## src/rtl/serial_adder.sv

```systemverilog
// serial_adder: bit-serial adder computing A + B + Cin, one bit per clock.
// A single full_adder cell is time-multiplexed over the operand bits. A registered
// carry links consecutive bits.
//
// Ports:
//   CLK   - rising-edge clock
//   RST   - synchronous, active-high reset
//   START - begin an addition (accepted in IDLE or FIN)
//   A, B  - WIDTH-bit operands, captured on the accepting edge
//   Cin   - carry-in, captured on the accepting edge
//   BUSY  - high while bits are being processed
//   DONE  - one-cycle pulse after SUM/COUT update
//   SUM   - registered low WIDTH bits of A+B+Cin
//   COUT  - registered carry-out (bit WIDTH of A+B+Cin)

// One-bit full adder cell fed by the serial sequencer.
module full_adder (
    input  logic i_a,
    input  logic i_b,
    input  logic i_cin,
    output logic o_sum,
    output logic o_cout
);
    assign o_sum  = i_a ^ i_b ^ i_cin;
    assign o_cout = (i_a & i_b) | (i_a & i_cin) | (i_b & i_cin);
endmodule

module serial_adder #(
    parameter int unsigned WIDTH = 8
) (
    input  logic             CLK,
    input  logic             RST,
    input  logic             START,
    input  logic [WIDTH-1:0] A,
    input  logic [WIDTH-1:0] B,
    input  logic             Cin,
    output logic             BUSY,
    output logic             DONE,
    output logic [WIDTH-1:0] SUM,
    output logic             COUT
);
    localparam int unsigned CW = $clog2(WIDTH);
    localparam logic [CW-1:0] LAST = CW'(WIDTH - 1);

    typedef enum logic [1:0] {StIdle, StRun, StFin} state_t;

    state_t           r_state;
    state_t           w_state_next;
    logic [WIDTH-1:0] r_a_sr;
    logic [WIDTH-1:0] r_b_sr;
    logic [WIDTH-1:0] r_res;
    logic             r_carry;
    logic [CW-1:0]    r_cnt;
    logic             w_load;
    logic             w_last;
    logic             w_sum;
    logic             w_cout;

    full_adder u_fa (
        .i_a    (r_a_sr[0]),
        .i_b    (r_b_sr[0]),
        .i_cin  (r_carry),
        .o_sum  (w_sum),
        .o_cout (w_cout)
    );

    always_ff @(posedge CLK) begin
        if (RST) begin
            r_state <= StIdle;
        end else begin
            r_state <= w_state_next;
        end
    end

    // FIN accepts START exactly like IDLE so additions can run back-to-back.
    always_comb begin
        w_state_next = r_state;
        BUSY         = 1'b0;
        DONE         = 1'b0;
        w_load       = 1'b0;
        w_last       = 1'b0;
        unique case (r_state)
            StIdle: begin
                if (START) begin
                    w_load       = 1'b1;
                    w_state_next = StRun;
                end
            end
            StRun: begin
                BUSY = 1'b1;
                if (r_cnt == LAST) begin
                    w_last       = 1'b1;
                    w_state_next = StFin;
                end
            end
            StFin: begin
                DONE = 1'b1;
                if (START) begin
                    w_load       = 1'b1;
                    w_state_next = StRun;
                end else begin
                    w_state_next = StIdle;
                end
            end
            default: w_state_next = StIdle;
        endcase
    end

    always_ff @(posedge CLK) begin
        if (RST) begin
            r_a_sr  <= '0;
            r_b_sr  <= '0;
            r_res   <= '0;
            r_carry <= 1'b0;
            r_cnt   <= '0;
            SUM     <= '0;
            COUT    <= 1'b0;
        end else if (w_load) begin
            r_a_sr  <= A;
            r_b_sr  <= B;
            r_res   <= '0;
            r_carry <= Cin;
            r_cnt   <= '0;
        end else if (r_state == StRun) begin
            // LSB-first: each sum bit enters at the MSB, so after WIDTH shifts
            // bit 0 has reached position 0.
            r_a_sr  <= {1'b0, r_a_sr[WIDTH-1:1]};
            r_b_sr  <= {1'b0, r_b_sr[WIDTH-1:1]};
            r_res   <= {w_sum, r_res[WIDTH-1:1]};
            r_carry <= w_cout;
            r_cnt   <= r_cnt + CW'(1);
            if (w_last) begin
                SUM  <= {w_sum, r_res[WIDTH-1:1]};
                COUT <= w_cout;
            end
        end
    end
endmodule

```

## config.mk

```make
export PLATFORM = asap7
export DESIGN_NAME = serial_adder
export DESIGN_NICKNAME = d
export VERILOG_FILES = /design/src/rtl/serial_adder.sv
export SDC_FILE = /design/constraint.sdc
export NUM_CORES = 1
export LEC_CHECK = 0
export ABC_AREA = 1
export BUFFER_PORTS_ARGS = -buffer_cell BUFx2_ASAP7_75t_R
export CORE_UTILIZATION = 50
export CORNER = BC
export DETAILED_ROUTE_END_ITERATION = 6
export PLACE_DENSITY = 0.75
export RECOVER_POWER = 50
export SLEW_MARGIN = 20
export SYNTH_ARGS = -nofsm -noshare
export SYNTH_HDL_FRONTEND = slang
export SYNTH_HIERARCHICAL = 1
export SYNTH_MINIMUM_KEEP_SIZE = 0
export SYNTH_SLANG_ARGS = --single-unit
```

## constraint.sdc

```tcl
# times in ps, capacitances in fF
create_clock -name CLK -period 160 [get_ports CLK]
set_input_delay 8 -clock CLK [delete_from_list [all_inputs] [get_ports CLK]]
set_output_delay 8 -clock CLK [all_outputs]
set_load 0.5 [all_outputs]
```

# Yosys cells after proc, flatten, opt, wreduce, memory -nomap -nowiden
# Cells that the tools add are included.
[op_classes] reduce_logical=6 muxes=16 bitwise=8 n_addsub=1 n_eq_ne=5
[ops] cell="8-bit 2-to-1 mux" n=4
[ops] cell="1-bit 2-to-1 mux" n=9
[ops] cell="2-bit one-hot mux with 3 select lines" n=1
[ops] cell="2-bit 2-to-1 mux" n=2
[ops] cell="2-bit != test, second input constant" n=2
[ops] cell="2-bit OR reduction" n=2
[ops] cell="3-bit by 1-bit adder with 3-bit output, second input constant" n=1
[ops] cell="1-bit AND" n=3
[ops] cell="3-bit equality test, second input constant" n=1
[ops] cell="3-bit AND reduction" n=1
[ops] cell="2-bit by 1-bit equality test with 1-bit output, second input constant" n=1
[ops] cell="2-bit equality test, second input constant" n=1
[ops] cell="2-bit zero test" n=1
[ops] cell="1-bit OR" n=2
[ops] cell="2-bit AND reduction" n=1
[ops] cell="2-bit nonzero test" n=1
[ops] cell="1-bit XOR" n=2
[ops] cell="1-bit NOT" n=1
[word_totals] output_inout_bits=11 input_bits=20 register_bits=39

# Longest topological paths before layout
# Gate-level depths: netlist of the first run.
[depth] depth_word=5 depth_mapped=7 mapped_depth_nobuf=6

# By module
# The synthesis of the first run kept the hierarchy.
[modules_own_cells] module="serial_adder" cells_per_inst=233 seq_area_each_um2=11.081 instances=1 area_per_inst_um2=31.260
[modules_own_cells] module="full_adder" cells_per_inst=3 seq_area_each_um2=0.000 instances=1 area_per_inst_um2=0.350

# Least setup slack after synthesis of the first run
# OpenSTA, ideal clock, no wires.
[synth_timing] path_kind="reg2reg" start="reg r_state[0]" end="reg r_a_sr[5]" synth_period_minus_slack_ps=158.7 required_time_ps=144.6 path_stages_with_launch=8 t_arrival_ps=143.3 setup_slack_ps=1.3 setup_ps=15.4 path_cell_list="DFFHQNx1 BUFx12f AND2x4 BUFx12f BUFx12f NAND2x2 OAI21x1 AOI21x1"
[synth_between] elab_chain_cells=4 elab_cells_between_ends=7 cone_classes="2 x eq/ne; 2 x mux; 3 x reduce/logical"
[synth_rtl] element="start, declared" line="47" text="state_t r_state;"
[synth_rtl] element="start signal, assigned" line="69" text="r_state <= StIdle;"
[synth_rtl] element="start signal, assigned" line="71" text="r_state <= w_state_next;"
[synth_rtl] element="2-bit equality test / 2-bit zero test (equally long branches)" line="82" text="unique case (r_state)"
[synth_rtl] element="2-bit OR reduction (no source line)"
[synth_rtl] element="1-bit 2-to-1 mux"
[synth_rtl] element="8-bit 2-to-1 mux / 2-bit nonzero test (equally long branches)"
[synth_rtl] element="end signal, assigned" line="127" text="r_a_sr <= {1'b0, r_a_sr[WIDTH-1:1]};"
[synth_rtl] element="end, declared" line="49" text="logic [WIDTH-1:0] r_a_sr;"
# Several ways; a longest one is shown, not always the timed one.
# A chain may end at the register's enable or synchronous reset.

# Worst setup path after layout of the first run
[layout_timing] start="reg r_carry" end="reg SUM[7]"
[layout_between] elab_chain_cells=1
[layout_rtl] element="start, declared" line="52" text="logic r_carry;"
[layout_rtl] element="start signal, assigned" line="122" text="r_carry <= Cin;"
[layout_rtl] element="start signal, assigned" line="130" text="r_carry <= w_cout;"
[layout_rtl] element="1-bit XOR" line="24" text="assign o_sum = i_a ^ i_b ^ i_cin;"
[layout_rtl] element="via w_sum" line="56" text="logic w_sum;"
[layout_rtl] element="end signal, assigned" line="133" text="SUM <= {w_sum, r_res[WIDTH-1:1]};"
[layout_rtl] element="end, declared" line="39" text="output logic [WIDTH-1:0] SUM,"
# The timed path passes the listed nets, and every way through them passes these cells.

==> flow_summary_export.csv, run 1 <==
group,metric,value,unit
placed_design,gp_congestion,0.5157,
finish,drive_above_1_share,35.76,%
sta,max_freq,6.184,GHz
drt,routedWlPerCell,1.334,um
finish,n_antenna_cell,0,
clock_tree,insertion_delay,39,ps
synthesis,synth_top_area_share,35.06,%
power_and_ir_drop,p_int,0.0006507,W
floorplan,rows,29,
global_route,grt_pass1_vias,1980,
sta,final-max-slew-violation-count,0,
placed_design,io_buffers,30,
global_route,grt_overflow,0,
sta,finClkSkew,3.265,ps
synthesis,yosys.area.top_type,"DFFHQNx1",
critical_path,critPathKind,"reg -> reg",
critical_path,r2r.worst_path.cells,6,
power_and_ir_drop,p_seq_share,43.7,%
sta,worst_pin_slew,54.63,ps
sta,post-route-min-period,161.7,ps
status,violations,"negative setup slack",
drt,firstDrtPassIters,2,
power_and_ir_drop,switching_power,0.0002521,W
drt,via_per_inst,5.607,
power_and_ir_drop,pwr-share-comb,22.1,%
sta,slew_headroom,82.93,%
synthesis,synthesis.nets,257,
global_route,grt.busiest_layer,"M2",
global_route,grtUsagem4,2.564,%
synthesis,ys_ff_latch,38,
clock_tree,cts-root-buf,"BUFx2",
synthesis,yosysWarnings,33,
clock_tree,cts_max_path_buffers,2,
sta,hold_viol_final,0,
worst_hold_path,hold_path_class,"in -> reg",
synthesis,ys_seq_area_share,35.06,%
sta,fin_worst_hold_slack,1.195,ps
power_and_ir_drop,p_clk_share,34.3,%
power_and_ir_drop,ir_drop,6.153,mV
drt,drt_iter0_drc,11,
synthesis,syn-cell-area,31.61,um^2
floorplan,core_area,61.73,um^2
synthesis,syn_avg_cell_area,0.1339,um^2
finish,fin_nets,336,
synthesis,synth.area.top_cells,"DFFHQNx1 35%, AOI21x1 9.2%, NAND2x1 8.0%, NOR2x1 7.7%, NAND3x1 5.6%",
floorplan,dieArea,99.02,um^2
worst_hold_path,hold_depth,6,
drt,drc,0,
sta,fin_ws,-1.708,ps
power_and_ir_drop,p_leak,24.24,nW
synthesis,synth_cell_types,25,
sta,rsz0062_at_grt,"yes",
global_route,grt_use_total,6.537,%
clock_tree,clkTransAtPathRegs,28,ps
sta,timing.final.crit_share,101.1,%
clock_tree,cts_buffers,5,
flow_run,cap_violations,0,
power_and_ir_drop,switching_share,27.92,%
drt,wl,499,um
floorplan,die_h,9.951,um
global_route,grt_max_degree,14,
drt,vias,2097,
floorplan,num_io_pins,31,
critical_path,critPathRequiredTime,189,ps
critical_path,cp-start-kind,"flop",
finish,n_fill_cell,314,
clock_tree,cts_tree,"done",
global_route,global_route.usage.m2,13.65,%
finish,syn_to_final_growth,25.00,%
clock_tree,cts.sinks,38,
clock_tree,cts_max_level,2,
global_route,use_m3,13.33,%
finish,fin_util,64.01,%
critical_path,arrival,190,ps
placed_design,dp_hpwl,361,um
synthesis,synthCells,236,
sta,finalSetupViolCount,2,
finish,layout_commonest_cell,"BUFx2",
floorplan,die_w,9.951,um
critical_path,critPathMaxFanout,2,
global_route,grt_first_pass_wirelength,832,um
floorplan,start_util,51.20,%
status,status,"finished, violations left",
power_and_ir_drop,p_per_area,22850,nW/um^2
placed_design,placed_area,35.08,um^2
critical_path,end_kind,"flop",
drt,drtAntennaViolNets,0,
finish,final_cell_mix,"59 x BUFx2, 38 x DFFHQNx1, 36 x INVx1, 28 x NAND2x1, 27 x NOR2x1",
finish,final_area,39.51,um^2
-- metal layers --
layer	up-vias	routed length (um)
M7	-	0
M6	0	0
M5	0	13
M4	18	40
M3	76	247
M2	1106	197
M1	897	-
-- cells in the mapped netlist --
cell and instances:
NAND3x1 11, FAx1 1, NOR2x2 2, AOI211x1 6
AND3x1 8, INVx1 37, INVx3 3, INVx6 1
BUFx16f 2, NAND2x1 29, AOI21x1 25, BUFx6f 3
DFFHQNx1 38, AND2x2 1, OAI21x1 15, NOR3x1 6
NOR2x1 28, AOI22x1 2, NAND2x2 4, OA21x2 5
AO21x1 1, BUFx4f 2, BUFx2 2, BUFx12f 3
AND2x4 1
-- repair_timing --
| item | 4_1_cts | 5_1_grt |
|---|---|---|
| endpoints found under the hold margin | 17 | 0 |
| hold buffers | 24 | 0 |
| setup buffers | 5 | 8 |
| gates resized for setup | 4 | 3 |
| endpoints found under the setup margin | 15 | 11 |
| pin swaps | 1 | 1 |
-- worst paths after layout --
check	startpoint	to	slack [ps]
max reg2reg	r_carry	SUM[7]	-2
max	r_carry	SUM[7]	-2
min reg2reg	r_a_sr[7]	r_a_sr[7]	41
min	A[2]	r_a_sr[2]	1
-- worst max-delay path, cell delays in order (launching register included) --
cell	delay [ps]
DFFHQNx1	42
INVx1	13
FAx1	50
INVx3	10
AND3x4	21
NAND2x2	6
AOI21x1	8
-- stage by stage --
stage | total power [W] | setup TNS [ps] | setup WS, ps | instances
2_1_floorplan | 0.0005607 | 0 | 1.304 | 236
3_3_place_gp | 0.0005771 | -43.32 | -5.234 | 329
3_5_place_dp | 0.0005785 | -70.31 | -8.602 | 329
4_1_cts | 0.0008984 | -1.178 | -1.178 | 366
5_1_grt | 0.0009248 | -7.329 | -5.413 | 374
6_report | 0.0009029 | -1.922 | -1.708 | 374
-- sequential cells by signal, summed over array words and instances, names as in the netlist --
signal   count
r_state      2
r_res        7
r_b_sr       8
COUT         1
r_a_sr       8
r_carry      1
SUM          8
r_cnt        3
-- power groups by stage --
stage               logic [W]  clock network (W)  registers [W]
floorplan            0.000153                  0       0.000408
global placement     0.000169                  0       0.000408
detailed placement   0.000170                  0       0.000408
CTS                  0.000194           0.000311       0.000394
global route         0.000208           0.000322       0.000395
finish               0.000199           0.000309       0.000394
-- area by class of cell --
class                   count  area (um^2)  area share [%]
well taps                  58        1.691           4.280
inverters                  41        1.968           4.982
repair buffers             84        7.028           17.79
multi-input cells         145        16.59           41.99
flip-flops and latches     38        11.08           28.04
clock buffers               8        1.152           2.915
-- cell families after synthesis --
group                    synth area share [%]
adder cells (fa/ha/maj)                0.6458
AND/OR/NAND/NOR                         30.12
flip-flops                              35.06
buffers and inverters                   13.28
AO/OA/AOI/OAI                           20.89
No activity file was read; power rests on OpenSTA's default activity.
==> run 2, diff against run 1 <==
--- a/config.mk
+++ b/config.mk
@@ -10,7 +10,7 @@
 export CORE_UTILIZATION = 50
 export CORNER = BC
 export DETAILED_ROUTE_END_ITERATION = 6
-export PLACE_DENSITY = 0.75
+export PLACE_DENSITY = 0.72
 export RECOVER_POWER = 50
 export SLEW_MARGIN = 20
 export SYNTH_ARGS = -nofsm -noshare
==> constraint.sdc (replaced) <==
# times in ps, capacitances in fF
create_clock -name CLK -period 189 [get_ports CLK]
set_input_delay 9.45 -clock CLK [delete_from_list [all_inputs] [get_ports CLK]]
set_output_delay 9.45 -clock CLK [all_outputs]
set_load 0.5 [all_outputs]
==> run 2 against run 1 <==
  * The run now ends clean
  * Combinational power shrank 26%
  * Worst setup slack gained 13 ps
  * Critical path type unchanged
  * Register-to-register slack gained 13 ps
  * Clock-buffer cell count shrank 2
  * Flip-flop and latch count is the same
  * Utilization shrank 4.5 points
  * Cell area shrank 7.0%
  * Global-route usage grew 0.086 points
  * Die area is the same
  * Maximum frequency shrank 8.9%
  * Via count shrank 4.6%
==> flow_summary_export.csv, run 2 (synthesis gave the netlist of run 1 again) <==
group,metric,value,unit
placed_design,post-place-ws,19.03,ps
drt,wl,486,um
finish,fin_nets,318,
sta,fin_worst_hold_slack,1.488,ps
clock_tree,cts-root-buf,"BUFx2",
critical_path,cpLargestDelayFamily,"buffers and inverters",
floorplan,rows,29,
critical_path,cp-start-kind,"flop",
critical_path,path_cells,"INVx1 > NAND2x2 > BUFx2 > NAND2x1 > AND3x1",
power_and_ir_drop,p_clk_share,25.2,%
sta,hold_viol_final,0,
floorplan,die_h,9.951,um
power_and_ir_drop,p_int,0.0004360,W
sta,post-route-min-period,177.5,ps
critical_path,critPathRequiredTime,221,ps
drt,drc,0,
drt,firstDrtPassIters,3,
sta,max_freq,5.634,GHz
global_route,grt.busiest_layer,"M2",
drt,drtAntennaViolNets,0,
status,status,"finished, final reports clean",
floorplan,start_util,51.20,%
drt,vias,2000,
power_and_ir_drop,switching_power,0.0002083,W
sta,finalSetupViolCount,0,
sta,slew_headroom,74.94,%
worst_hold_path,hold_path_class,"in -> reg",
power_and_ir_drop,p_seq_share,52.0,%
clock_tree,cts_tree,"done",
power_and_ir_drop,switching_share,32.33,%
finish,largest_registers,"SUM x8, r_a_sr x8, r_b_sr x8",
sta,fin_ws,11.50,ps
sta,worst_pin_slew,80.21,ps
finish,drive_above_1_share,30.54,%
power_and_ir_drop,ir_drop,4.405,mV
finish,n_antenna_cell,0,
placed_design,gp_congestion,0.5187,
power_and_ir_drop,pwr-share-comb,22.8,%
flow_run,cap_violations,0,
placed_design,dp_hpwl,353.6,um
global_route,global_route.usage.m2,14.65,%
global_route,use_m3,13.11,%
clock_tree,cts.sinks,38,
critical_path,critPathKind,"reg -> reg",
clock_tree,clkTransAtPathRegs,29,ps
sta,timing.final.crit_share,93.92,%
finish,layout_commonest_cell,"BUFx2",
critical_path,arrival,209,ps
finish,n_fill_cell,327,
floorplan,die_w,9.951,um
critical_path,slowest_stage,"DFFHQNx2",
power_and_ir_drop,p_total,0.0006443,W
floorplan,core_area,61.73,um^2
global_route,grt_pass1_vias,1925,
critical_path,critPathMaxFanout,12,
critical_path,max_stage_delay,53,ps
floorplan,num_io_pins,31,
clock_tree,cts_max_path_buffers,2,
drt,routedWlPerCell,1.365,um
clock_tree,insertion_delay,40,ps
floorplan,dieArea,99.02,um^2
finish,final_cell_mix,"60 x BUFx2, 38 x INVx1, 37 x DFFHQNx1, 29 x NAND2x1, 28 x NOR2x1",
sta,final-max-slew-violation-count,0,
sta,finClkSkew,3.875,ps
global_route,grt_overflow,0,
power_and_ir_drop,p_leak,20.96,nW
critical_path,end_kind,"flop",
finish,syn_to_final_growth,16.28,%
power_and_ir_drop,p_per_area,17530,nW/um^2
sta,fin_tns_setup,0,ps
global_route,grt_max_degree,14,
drt,via_per_inst,5.618,
finish,fin_util,59.54,%
global_route,grt_use_total,6.624,%
global_route,grt_first_pass_wirelength,844,um
clock_tree,cts_buffers,5,
global_route,grtUsagem4,2.564,%
drt,drt_iter0_drc,10,
placed_design,io_buffers,30,
critical_path,worstPathBufferInverterCount,2,
clock_tree,cts_max_level,2,
sta,rsz0062_at_grt,"no",
[run 2: power by group through the flow]
stage	clock network, W	logic [W]	registers [W]
4_1_cts	0.000164	0.000149	0.000335
6_report	0.000162	0.000147	0.000335
2_1_floorplan	0	0.000129	0.000345
5_1_grt	0.000173	0.000154	0.000336
3_5_place_dp	0	0.000136	0.000347
3_3_place_gp	0	0.000135	0.000347
[run 2: metal layers]
layer  routed length (um)  vias up
M1                      -      861
M2                    201     1042
M3                    238       77
M4                     33       20
M5                     13        0
M6                      0        0
M7                      0        -
[run 2: final cells by class]
cell class	count	area [um^2]	area share, %
clock buffers	6	0.4811	1.309
flip-flops and latches	38	11.10	30.19
inverters	41	1.925	5.236
well taps	58	1.691	4.601
repair buffers	66	5.088	13.84
clock inverters	2	0.1458	0.3967
multi-input cells	145	16.33	44.43
[run 2: repair_timing]
| action | CTS | global route |
|---|---|---|
| cloned | 0 | 0 |
| endpoints found under the hold margin | 17 | 0 |
| resized for setup | 1 | 1 |
| hold buffers | 23 | 0 |
| setup buffers | 2 | 0 |
| endpoints found under the setup margin | 1 | 1 |
[run 2: worst min-delay path: cells and delay by family]
kind	cells	cell delay, ps
compound gates	1	9
buf+inv	2	35
[run 2: metrics by stage]
stage | area, um^2 | std cells
2_1_floorplan | 31.61 | 236
3_3_place_gp | 34.38 | 323
3_5_place_dp | 34.38 | 323
4_1_cts | 36.87 | 356
5_1_grt | 36.76 | 356
6_report | 36.76 | 356
[run 2: final timing paths]
check / slack [ps] / depth (start not counted) / startpoint / endpoint
setup / recovery: 11 / 5 / r_state[0] / r_cnt[0]
hold / removal: 1 / 3 / RST / r_a_sr[5]
setup reg to reg: 11 / 5 / r_state[0] / r_cnt[0]
hold reg to reg: 41 / 1 / r_a_sr[7] / r_a_sr[7]
==> run 3, diff against run 2 <==
--- a/config.mk
+++ b/config.mk
@@ -10,6 +10,7 @@
 export CORE_UTILIZATION = 50
 export CORNER = BC
 export DETAILED_ROUTE_END_ITERATION = 6
+export HOLD_SLACK_MARGIN = 6.0
 export PLACE_DENSITY = 0.72
 export RECOVER_POWER = 50
 export SLEW_MARGIN = 20
==> run 3 against run 2 <==
  * Power is 1.0% higher
  * Maximum frequency decreased by 1.4%
  * Sequential power about the same
  * Register-to-register slack worse by 3 ps
  * Hold slack better by 5.6 ps
  * Sequential share of layout area down 0.82 points
  * Combinational power increased by 5%
  * Flip-flop and latch count did not move
  * Die area did not move
  * Via count up 3.3%
  * Largest cell class unchanged
  * Largest power group unchanged
  * Highest routed layer unchanged
==> flow_summary_export.csv, run 3 (synthesis gave the netlist of run 1 again) <==
group,metric,value,unit
status,status,"finished, final reports clean",
flow_run,cap_violations,0,
finish,fin_nets,331,
critical_path,r2r_end,"r_b_sr[6]",
power_and_ir_drop,p_leak,21.55,nW
drt,wl,508,um
floorplan,start_util,51.20,%
floorplan,rows,29,
sta,slew_headroom,74.90,%
drt,vias,2066,
finish,final_cell_mix,"72 x BUFx2, 38 x DFFHQNx1, 37 x INVx1, 29 x NAND2x1, 28 x NOR2x1",
clock_tree,cts-root-buf,"BUFx2",
sta,post-route-min-period,180.1,ps
global_route,grt_use_total,6.871,%
floorplan,die_w,9.951,um
power_and_ir_drop,switching_power,0.0002101,W
finish,largest_registers,"SUM x8, r_a_sr x8, r_b_sr x8",
placed_design,place_inst,323,
power_and_ir_drop,switching_share,32.29,%
clock_tree,cts_buffers,5,
critical_path,r2r-start,"r_state[0]",
floorplan,dieArea,99.02,um^2
sta,worst_pin_slew,80.33,ps
sta,final-max-slew-violation-count,0,
finish,finalNonFillerCells,369,
critical_path,arrival,212,ps
clock_tree,cts_max_path_buffers,2,
drt,firstDrtPassIters,3,
power_and_ir_drop,p_total,0.0006508,W
sta,finalSetupViolCount,0,
critical_path,cp-start-kind,"flop",
sta,fin_tns_setup,0,ps
critical_path,path_cells,"BUFx3 > NAND2x1 > BUFx3 > NAND2x1 > OAI21x1 > BUFx2 > AOI21x1",
critical_path,cp-endpoint,"r_b_sr[6]",
drt,drc,0,
sta,rsz0062_at_grt,"no",
power_and_ir_drop,ir_drop,4.411,mV
finish,syn_to_final_growth,19.37,%
critical_path,max_stage_delay,57,ps
critical_path,critPathRequiredTime,221,ps
critical_path,r2r_slack,9,ps
sta,finClkSkew,3.953,ps
placed_design,gp_congestion,0.5187,
clock_tree,clkTransAtPathRegs,28,ps
finish,layout_commonest_cell,"BUFx2",
clock_tree,insertion_delay,40,ps
finish,drive_above_1_share,33.44,%
placed_design,dp_hpwl,353.6,um
global_route,grt_first_pass_wirelength,874,um
placed_design,io_buffers,30,
drt,drt_iter0_drc,6,
critical_path,r2r.worst_path.cells,7,
power_and_ir_drop,p_per_area,17250,nW/um^2
critical_path,end_kind,"flop",
power_and_ir_drop,pwr-share-comb,23.7,%
sta,timing.final.crit_share,95.30,%
placed_design,placed_area,34.38,um^2
clock_tree,cts_tree,"done",
drt,drtAntennaViolNets,0,
floorplan,core_area,61.73,um^2
drt,routedWlPerCell,1.377,um
worst_hold_path,hold_path_class,"in -> reg",
power_and_ir_drop,p_clk_share,24.9,%
floorplan,die_h,9.951,um
global_route,grt_max_degree,14,
critical_path,critPathMaxFanout,13,
global_route,grt_pass1_vias,1990,
clock_tree,cts_max_level,2,
power_and_ir_drop,p_int,0.0004406,W
floorplan,num_io_pins,31,
power_and_ir_drop,p_seq_share,51.5,%
critical_path,critPathLaunch,"r_state[0]",
drt,via_per_inst,5.599,
critical_path,critPathKind,"reg -> reg",
global_route,grt_overflow,0,
finish,final_area,37.73,um^2
sta,fin_worst_hold_slack,7.118,ps
critical_path,slowest_stage,"DFFHQNx1",
finish,n_antenna_cell,0,
sta,max_freq,5.552,GHz
clock_tree,cts.sinks,38,
sta,hold_viol_final,0,
==> run 3: cell count changes in the layout (fill, tap and decap cells not counted) <==
| cell | before | now |
|---|---|---|
| INVx3 | 4 | 5 |
| INVx1 | 38 | 37 |
| DFFHQNx1 | 37 | 38 |
| BUFx3 | 9 | 10 |
| BUFx2 | 60 | 72 |
| DFFHQNx2 | 1 | 0 |
==> run 3: worst min-delay path by stage <==
stage               slack [ps]  cells past startpoint        end  from
floorplan                   12                      2  r_a_sr[7]  A[7]
finish                       7                      5  r_b_sr[0]  B[0]
detailed placement          25                      3  r_a_sr[7]  A[7]
global placement            25                      3  r_a_sr[7]  A[7]
global route                 7                      5  r_b_sr[0]  B[0]
CTS                          6                      5  r_a_sr[0]  A[0]
==> run 3: repair_timing <==
item                       in CTS  in global routing
resized for setup               1                  0
hold buffers                   33                  3
hold endpoints to repair       17                  3
setup buffers                   2                  0
setup endpoints to repair       1                  0
==> run 3: worst max-delay path: cells and delay by family (launching register included) <==
kind	cells	cell delay (ps)
flops	1	57
simple gates	2	27
compound gates	2	18
buf+inv	3	69
==> run 3: cell type report <==
type                       count  area [um^2]
multi-input combinational    145        16.33
sequential                    38        11.08
tap                           58        1.691
fill                         327        24.00
timing repair buffer          79        6.051
clock inverter                 2       0.1458
clock buffer                   6       0.4811
inverter                      41        1.954
==> run 3: power by group through the flow <==
stage | Sequential [W] | Combinational [W] | Clock, W
2_1_floorplan | 0.000345 | 0.000129 | 0
3_3_place_gp | 0.000347 | 0.000135 | 0
3_5_place_dp | 0.000347 | 0.000136 | 0
4_1_cts | 0.000335 | 0.000154 | 0.000164
5_1_grt | 0.000336 | 0.000161 | 0.000173
6_report | 0.000335 | 0.000154 | 0.000162
==> run 3: through the flow <==
step | utilization, % | setup slack [ps]
floorplan | - | 30.30
global placement | 55.69 | 19.39
detailed placement | 55.69 | 19.03
CTS | 60.91 | 11.10
global route | 61.12 | 2.681
finish | 61.12 | 8.891
==> run 3: routing by layer <==
metal | up-vias | track usage [%] | share of wire (%) | routed length (um)
M4 | 22 | 2.523 | 6.3 | 32
M3 | 74 | 13.68 | 49 | 247
M1 | 887 | - | - | -
M5 | 0 | 2.157 | 3.3 | 17
M6 | 0 | 0 | 0 | 0
M2 | 1083 | 15.06 | 42 | 211
M7 | - | 0 | 0 | 0
